**config.mk**
```make
export PLATFORM = asap7
export DESIGN_NAME = counter_sequencer
export DESIGN_NICKNAME = d
export VERILOG_FILES = /design/src/rtl/counter_sequencer.sv
export SDC_FILE = /design/constraint.sdc
export NUM_CORES = 1
export LEC_CHECK = 0
export BUFFER_PORTS_ARGS = -buffer_cell BUFx2_ASAP7_75t_R
export CORE_MARGIN = 1.5
export CORE_UTILIZATION = 46
export CORNER = BC
export DETAILED_ROUTE_END_ITERATION = 7
export MAX_ROUTING_LAYER = M5
export PLACE_DENSITY = 0.77
export SLEW_MARGIN = 20
export SYNTH_ARGS = -nofsm -noshare
export SYNTH_HDL_FRONTEND = slang
export SYNTH_SLANG_ARGS = --single-unit
```
**constraint.sdc**
```tcl
# times in ps, capacitances in fF
create_clock -name clk -period 190 [get_ports clk]
set_clock_uncertainty 5 [all_clocks]
set_input_delay 9.5 -clock clk [delete_from_list [all_inputs] [get_ports clk]]
set_output_delay 9.5 -clock clk [all_outputs]
set_load 2 [all_outputs]
```
**src/rtl/counter_sequencer.sv**
```systemverilog
// Sequencer driving an external down-counter: configurable period and prescale,
// one-shot or auto-reload, with a one-cycle tick on each terminal count.
module counter_sequencer #(
    parameter int unsigned WIDTH = 8,
    parameter int unsigned PS_W  = 4
) (
    input  logic             clk,
    input  logic             rst,
    input  logic             cfg_valid,
    output logic             cfg_ready,
    input  logic [WIDTH-1:0] cfg_period,
    input  logic [PS_W-1:0]  cfg_prescale,
    input  logic             cfg_periodic,
    input  logic             start,
    input  logic             stop,
    output logic             cnt_load,
    output logic [WIDTH-1:0] cnt_load_val,
    output logic             cnt_en,
    input  logic [WIDTH-1:0] cnt_q,
    output logic             busy,
    output logic             tick,
    output logic             done
);

    typedef enum logic [1:0] {IDLE, LOAD, RUN, DONE} state_t;

    state_t            state;
    state_t            state_nxt;
    logic [WIDTH-1:0]  period_r;
    logic [PS_W-1:0]   prescale_r;
    logic              periodic_r;
    logic [PS_W-1:0]   ps_cnt;
    logic [PS_W-1:0]   ps_cnt_nxt;

    logic              idle_like;
    logic              cfg_hs;
    logic [WIDTH-1:0]  eff_period;
    logic              step;
    logic              term;
    logic              load_c;
    logic              en_c;
    logic              tick_c;

    assign idle_like  = (state == IDLE) || (state == DONE);
    assign cfg_hs     = cfg_valid && idle_like && !rst;
    // A start in the same cycle as a handshake sees the offered period.
    assign eff_period = cfg_hs ? cfg_period : period_r;
    assign step       = (state == RUN) && (ps_cnt == prescale_r);
    assign term       = step && (cnt_q == WIDTH'(1));

    // Next-state and counter-strobe logic
    always_comb begin
        state_nxt  = state;
        ps_cnt_nxt = ps_cnt;
        load_c     = 1'b0;
        en_c       = 1'b0;
        tick_c     = 1'b0;
        case (state)
            IDLE, DONE: begin
                if (start && !stop && (eff_period != '0)) begin
                    state_nxt = LOAD;
                end
            end
            LOAD: begin
                if (stop) begin
                    state_nxt = IDLE;
                end else begin
                    load_c     = 1'b1;
                    ps_cnt_nxt = '0;
                    state_nxt  = RUN;
                end
            end
            RUN: begin
                if (stop) begin
                    state_nxt = IDLE;
                end else begin
                    ps_cnt_nxt = step ? '0 : ps_cnt + PS_W'(1);
                    if (term) begin
                        tick_c = 1'b1;
                        if (periodic_r) begin
                            load_c = 1'b1;
                        end else begin
                            en_c      = 1'b1;
                            state_nxt = DONE;
                        end
                    end else if (step) begin
                        en_c = 1'b1;
                    end
                end
            end
            default: state_nxt = IDLE;
        endcase
    end

    // State, shadow configuration and prescale counter
    always_ff @(posedge clk) begin
        if (rst) begin
            state      <= IDLE;
            period_r   <= '0;
            prescale_r <= '0;
            periodic_r <= 1'b0;
            ps_cnt     <= '0;
        end else begin
            state  <= state_nxt;
            ps_cnt <= ps_cnt_nxt;
            if (cfg_hs) begin
                period_r   <= cfg_period;
                prescale_r <= cfg_prescale;
                periodic_r <= cfg_periodic;
            end
        end
    end

    // Reset masks the outputs so they are defined before the first edge.
    assign cfg_ready    = rst || idle_like;
    assign cnt_load     = !rst && load_c;
    assign cnt_en       = !rst && en_c;
    assign tick         = !rst && tick_c;
    assign cnt_load_val = rst ? '0 : period_r;
    assign busy         = !rst && ((state == LOAD) || (state == RUN));
    assign done         = !rst && (state == DONE);

endmodule

```
# After elaboration in Yosys (flattened, before gate mapping)
# Index checks and enable logic that the tools add are counted.
dict set report op_classes {
  reduce_logical 22
  n_addsub 1
  n_eq_ne 10
  n_mux 25
}
# operator n
set ops {}
lappend ops {{$mux W8} 2}
lappend ops {{$mux W1} 12}
lappend ops {{$mux W4} 3}
lappend ops {{$logic_and A1 B1 Y1} 11}
lappend ops {{$mux W2} 5}
lappend ops {{$eq A8 B1 Y1 const B} 1}
lappend ops {{$pmux W4 S2} 1}
lappend ops {{$reduce_bool A8 Y1} 1}
lappend ops {{$ne A2 B2 Y1 const B} 3}
lappend ops {{$ne A3 B3 Y1 const B} 2}
lappend ops {{$pmux W2 S3} 1}
lappend ops {{$reduce_and A3 Y1} 2}
lappend ops {{$add A4 B1 Y4 const B} 1}
lappend ops {{$eq A2 B2 Y1 const B} 2}
lappend ops {{$eq A4 B4 Y1} 1}
lappend ops {{$logic_or A1 B1 Y1} 3}
lappend ops {{$eq A2 B1 Y1 const B} 1}
lappend ops {{$logic_not A1 Y1} 2}
lappend ops {{$logic_not A2 Y1} 1}
lappend ops {{$pmux W1 S2} 1}
lappend ops {{$reduce_bool A2 Y1} 1}
lappend ops {{$reduce_or A2 Y1} 1}
dict set report totals {
  input_bits 26
  out_inout_bits 14
  reg_bits 19
}

# Depth between registers and ports, before layout
dict set report depth {
  ltp_word 9
  ltp_mapped 7
  mapped_depth_nobuf 4
}

# Least setup slack after synthesis
# OpenSTA, ideal clock, no wires.
dict set report synth_timing {
  path_type {register to register}
  startpoint {register state[1]}
  endpoint {register period_r[3]}
  period_less_slack_ps 182.2
  arrival_ps 162.0
  path_slack_ps 7.8
  path_stages_with_launch 8
  required_time_ps 169.8
  path_cell_list {DFFHQNx1 BUFx6f XOR2x2 OR3x1 BUFx6f BUFx6f NAND2x1 OA211x2}
}
dict set report synth_via {
  elab_chain_cells 5
  word_cells_on_any_way 6
  cone_classes {eq/ne (1); mux (1); reduce/logical (4)}
}
# item line
set synth_lines {}
lappend synth_lines {{start, declared} 27} ;# state_t state;
lappend synth_lines {{start signal, assigned} 104} ;# state <= state_nxt;
lappend synth_lines {{$eq A2 B2 Y1 or $logic_not A2 Y1 (tied branches)} 44} ;# assign idle_like = (state == IDLE) || (state == DONE);
lappend synth_lines {{$logic_or A1 B1 Y1 *} 44}
lappend synth_lines {{$logic_and A1 B1 Y1 * (2 in series)} 45} ;# assign cfg_hs = cfg_valid && idle_like && !rst;
lappend synth_lines {{$mux W8 *} n/a}
lappend synth_lines {{end signal, assigned} 107} ;# period_r <= cfg_period;
lappend synth_lines {{end, declared} 29} ;# logic [WIDTH-1:0] period_r;
# Mark *: on every way between the ends. The rest lies on a longest branch, timed or not.
# A chain may end at the register's enable or synchronous reset.

# Worst setup path after layout
dict set report layout_timing {
  startpoint {register ps_cnt[3]}
  endpoint {output cnt_load}
}
dict set report layout_via {
  elab_chain_cells 7
}
# item line
set layout_lines {}
lappend layout_lines {{start, declared} 32} ;# logic [PS_W-1:0] ps_cnt;
lappend layout_lines {{start signal, assigned} 105} ;# ps_cnt <= ps_cnt_nxt;
lappend layout_lines {{$eq A4 B4 Y1} 48} ;# assign step = (state == RUN) && (ps_cnt == prescale_r);
lappend layout_lines {{$logic_and A1 B1 Y1} 48}
lappend layout_lines {{$logic_and A1 B1 Y1} 49} ;# assign term = step && (cnt_q == WIDTH'(1));
lappend layout_lines {{$mux W1} 78} ;# if (term) begin
lappend layout_lines {{$mux W1} 74} ;# if (stop) begin
lappend layout_lines {{$pmux W1 S2} 58} ;# case (state)
lappend layout_lines {{$logic_and A1 B1 Y1} 116} ;# assign cnt_load = !rst && load_c;
lappend layout_lines {{end, declared} 16} ;# output logic cnt_load,
# Every way passes these cells.

==> flow_metrics.tcl <==
set metrics [dict create \
    grt-ovfl-total 0 \
    yosys.area_share.adder_pct 0 \
    gp_routability_congestion 0.591 \
    clock_path_buffers 2 \
    swShare_pct 29.2 \
    worstSetupEndpointType "output pin" \
    dp_cells 203 \
    grt_max_degree 17 \
    tightest_slew_ps 44.2 \
    clkLatencyLatePin_ps 35 \
    min_from "cfg_period[7]" \
    power_density_nw_per_um2 19800 \
    portBuffers 39 \
    synth_fp_nets 144 \
    n_antenna_cell 0 \
    synth_xor_area_share_pct 7.22 \
    status "complete, but fails checks" \
    finalSetupTns_ps -53.3 \
    clkTransAtPathRegs_ps 27 \
    layout-drive-gt1-share_pct 55.3 \
    intPower_mw 0.320 \
    violations "setup timing" \
    fin_ws_ps -22.8 \
    start_kind "flip-flop" \
    slew_violations 0 \
    synth_area_sq_um 15.5 \
    fmax_ghz 4.70 \
    cap_violations 0 \
    syn_inst 118 \
    ios 40 \
    syn2layout_area_growth_pct 47.0 \
    dr.pass1.iters 3 \
    synth_compound_area_share_pct 18.4 \
    cts.sinks 19 \
    finalHoldViolCount 0 \
    final_nets 224 \
    path_max_fanout 5 \
    min_path_cells 3 \
    fin_crit_ps 213 \
    fp.dieH_um 8.81 \
    cts_htree_levels 1 \
    yosys.area.top_type "DFFHQNx1" \
    netSwitchingPower_mw 0.132 \
    grtUsagem2_pct 11.2 \
    synth_comb_area_leader "simple AND/OR/NAND/NOR gates" \
    min_to "period_r[7]" \
    ff2ff_path_depth 7 \
    reg2reg_from "state[0]" \
    core_area_sq_um 32.8 \
    die_x_um 8.81 \
    setup_viol 3 \
    clockRootBuffer "BUFx2" \
    drc 0 \
    die_area_sq_um 77.7 \
    via_per_inst 5.83 \
    critical_path_class "flip-flop to output pin" \
    grtUsageTotal_pct 7.90 \
    timing.final.crit_share_pct 112 \
    rr_endpoint "periodic_r" \
    cp.arrival_ps 198 \
    vias 1394 \
    yosys_register_bits 19 \
    hpwl_um 286 \
    row_count 21 \
    rrSetupSlack_ps 9 \
    grt_pass1_wl_um 613 \
    power_frac_clock_pct 23.6 \
    synth-seq-area-share_pct 35.6 \
    busiest_layer "M3" \
    rsz0062_at_grt "true" \
    required_ps 176 \
    slew_headroom_pct 86.2 \
    fin_total_pwr_mw 0.452 \
    ys_types 23 \
    ant_nets 0 \
    place_area_sq_um 19.9 \
    comb_power_share_pct 35.0 \
    groute.layer.m3.usage_pct 13.4 \
    final_core_util_pct 69.7 \
    yosysWarnings 1 \
    final-instance-count-excl-fill 239 \
    p_seq_share_pct 41.4 \
    peakVddDrop_v 0.0105 \
    initial_utilization_pct 47.4 \
    gr-usage-m4_pct 1.74 \
    post_drt_wl_per_cell_um 1.59 \
    synth_area_per_cell_sq_um 0.132 \
    wl_um 380 \
    cts_buffers 3 \
    drtIter0Drc 26 \
    grt_pass1_vias 1430 \
    synth_top_area_share_pct 35.6 \
    p_leak_nw 14.7 \
    ys_top_cells_by_area "DFFHQNx1 36%, NAND2x1 8.4%, OA211x2 7.5%, NOR2x1 6.8%, XOR2x2 6.2%" \
    fillCellCount 158 \
    cts_tree "built" \
    synth-simple-area-share_pct 31.3 \
    hold_path.class "input port to flip-flop" \
    final_cell_area_sq_um 22.8 \
]
through the flow:
step	hold slack, ps	setup WS (ps)
finish	0.787	-22.8
global route	0.241	-27.8
CTS	0.452	-26.8
detailed placement	20.5	9.97
global placement	20.3	12.1
floorplan	8.08	7.84
per-layer routing:
layer | wire length, um | vias to the layer above | part of all wire [%]
M1 | - | 573 | -
M2 | 126 | 713 | 33
M3 | 198 | 75 | 52
M4 | 24 | 33 | 6.3
M5 | 30 | 0 | 7.9
M6 | 0 | 0 | 0
M7 | 0 | - | 0
synthesized netlist by cell type:
master / number
OA211x2: 10
DFFHQNx1: 19
AND4x1: 4
AO21x1: 2
NOR2x1: 12
AOI21x1: 1
BUFx2: 2
OAI21x1: 5
OR5x1: 4
AND3x1: 4
NOR3x1: 1
AOI211x1: 1
OR4x1: 5
XOR2x2: 6
OA221x2: 1
BUFx3: 2
XNOR2x2: 1
BUFx6f: 3
OR3x1: 6
OA21x2: 4
INVx1: 9
AND2x2: 1
NAND2x1: 15
power groups by stage:
stage	clock [mW]	combinational (mW)	sequential, mW
after floorplan	0	0.0978	0.194
after global placement	0	0.129	0.195
after detailed placement	0	0.131	0.195
after CTS	0.107	0.153	0.187
after global routing	0.111	0.164	0.188
final	0.107	0.158	0.187
worst max-delay path: stages, from the launching register on:
cell and delay, ps:
DFFHQNx1 45, XOR2x2 21, OR4x1 35, OR5x1 33, AOI211x1 11, BUFx3 16
state kept, by name, indices dropped and copies added (netlist names):
name        flops
prescale_r      4
state           2
period_r        8
periodic_r      1
ps_cnt          4
timing repair:
item / in CTS / in global routing
pin swaps: 3 / 2
hold buffers: 22 / 0
setup buffers: 7 / 3
gates resized for setup: 3 / 0
endpoints found under the hold margin: 14 / 0
setup endpoints to repair: 3 / 3
cell usage in the layout, fill, tap and decap left out:
cell / netlist / routed
AOI21x1: 1 / 1
BUFx6f: 3 / 1
OR3x1: 6 / 6
BUFx2: 2 / 61
BUFx3: 2 / 23
DFFHQNx1: 19 / 19
OA211x2: 10 / 10
AO21x1: 2 / 2
BUFx12: 0 / 1
NAND2x1: 15 / 15
AND2x2: 1 / 1
OA21x2: 4 / 4
OA221x2: 1 / 1
NOR2x1: 12 / 12
XOR2x2: 6 / 6
XNOR2x2: 1 / 1
AND3x1: 4 / 4
NOR3x1: 1 / 1
OAI21x1: 5 / 5
OR4x1: 5 / 5
OR5x1: 4 / 4
AOI211x1: 1 / 1
INVx1: 9 / 9
AND4x1: 4 / 4
worst max path at each step:
stage	from	endpoint	slack [ps]	cells past startpoint
after global routing	ps_cnt[3]	cnt_load	-28	5
after CTS	ps_cnt[0]	cnt_load	-27	5
after global placement	ps_cnt[2]	cnt_load	12	5
after detailed placement	prescale_r[3]	cnt_load	10	5
after floorplan	state[1]	period_r[3]	8	7
final	ps_cnt[3]	cnt_load	-23	5
layout make-up:
| type | count | area (sq um) | share of cell area [%] |
|---|---|---|---|
| tap | 42 | 1.22 | 5.36 |
| sequential | 19 | 5.54 | 24.3 |
| clock buffer | 4 | 0.452 | 1.98 |
| inverter | 9 | 0.394 | 1.72 |
| timing repair buffer | 82 | 6.39 | 28.0 |
| multi-input combinational | 83 | 8.85 | 38.7 |
cell families after synthesis:
| kind of cell | count (synthesis) |
|---|---|
| compound gates | 24 |
| xor+xnor | 7 |
| buf+inv | 16 |
| flops | 19 |
| simple gates | 52 |
(Power assumes the default switching activity.)
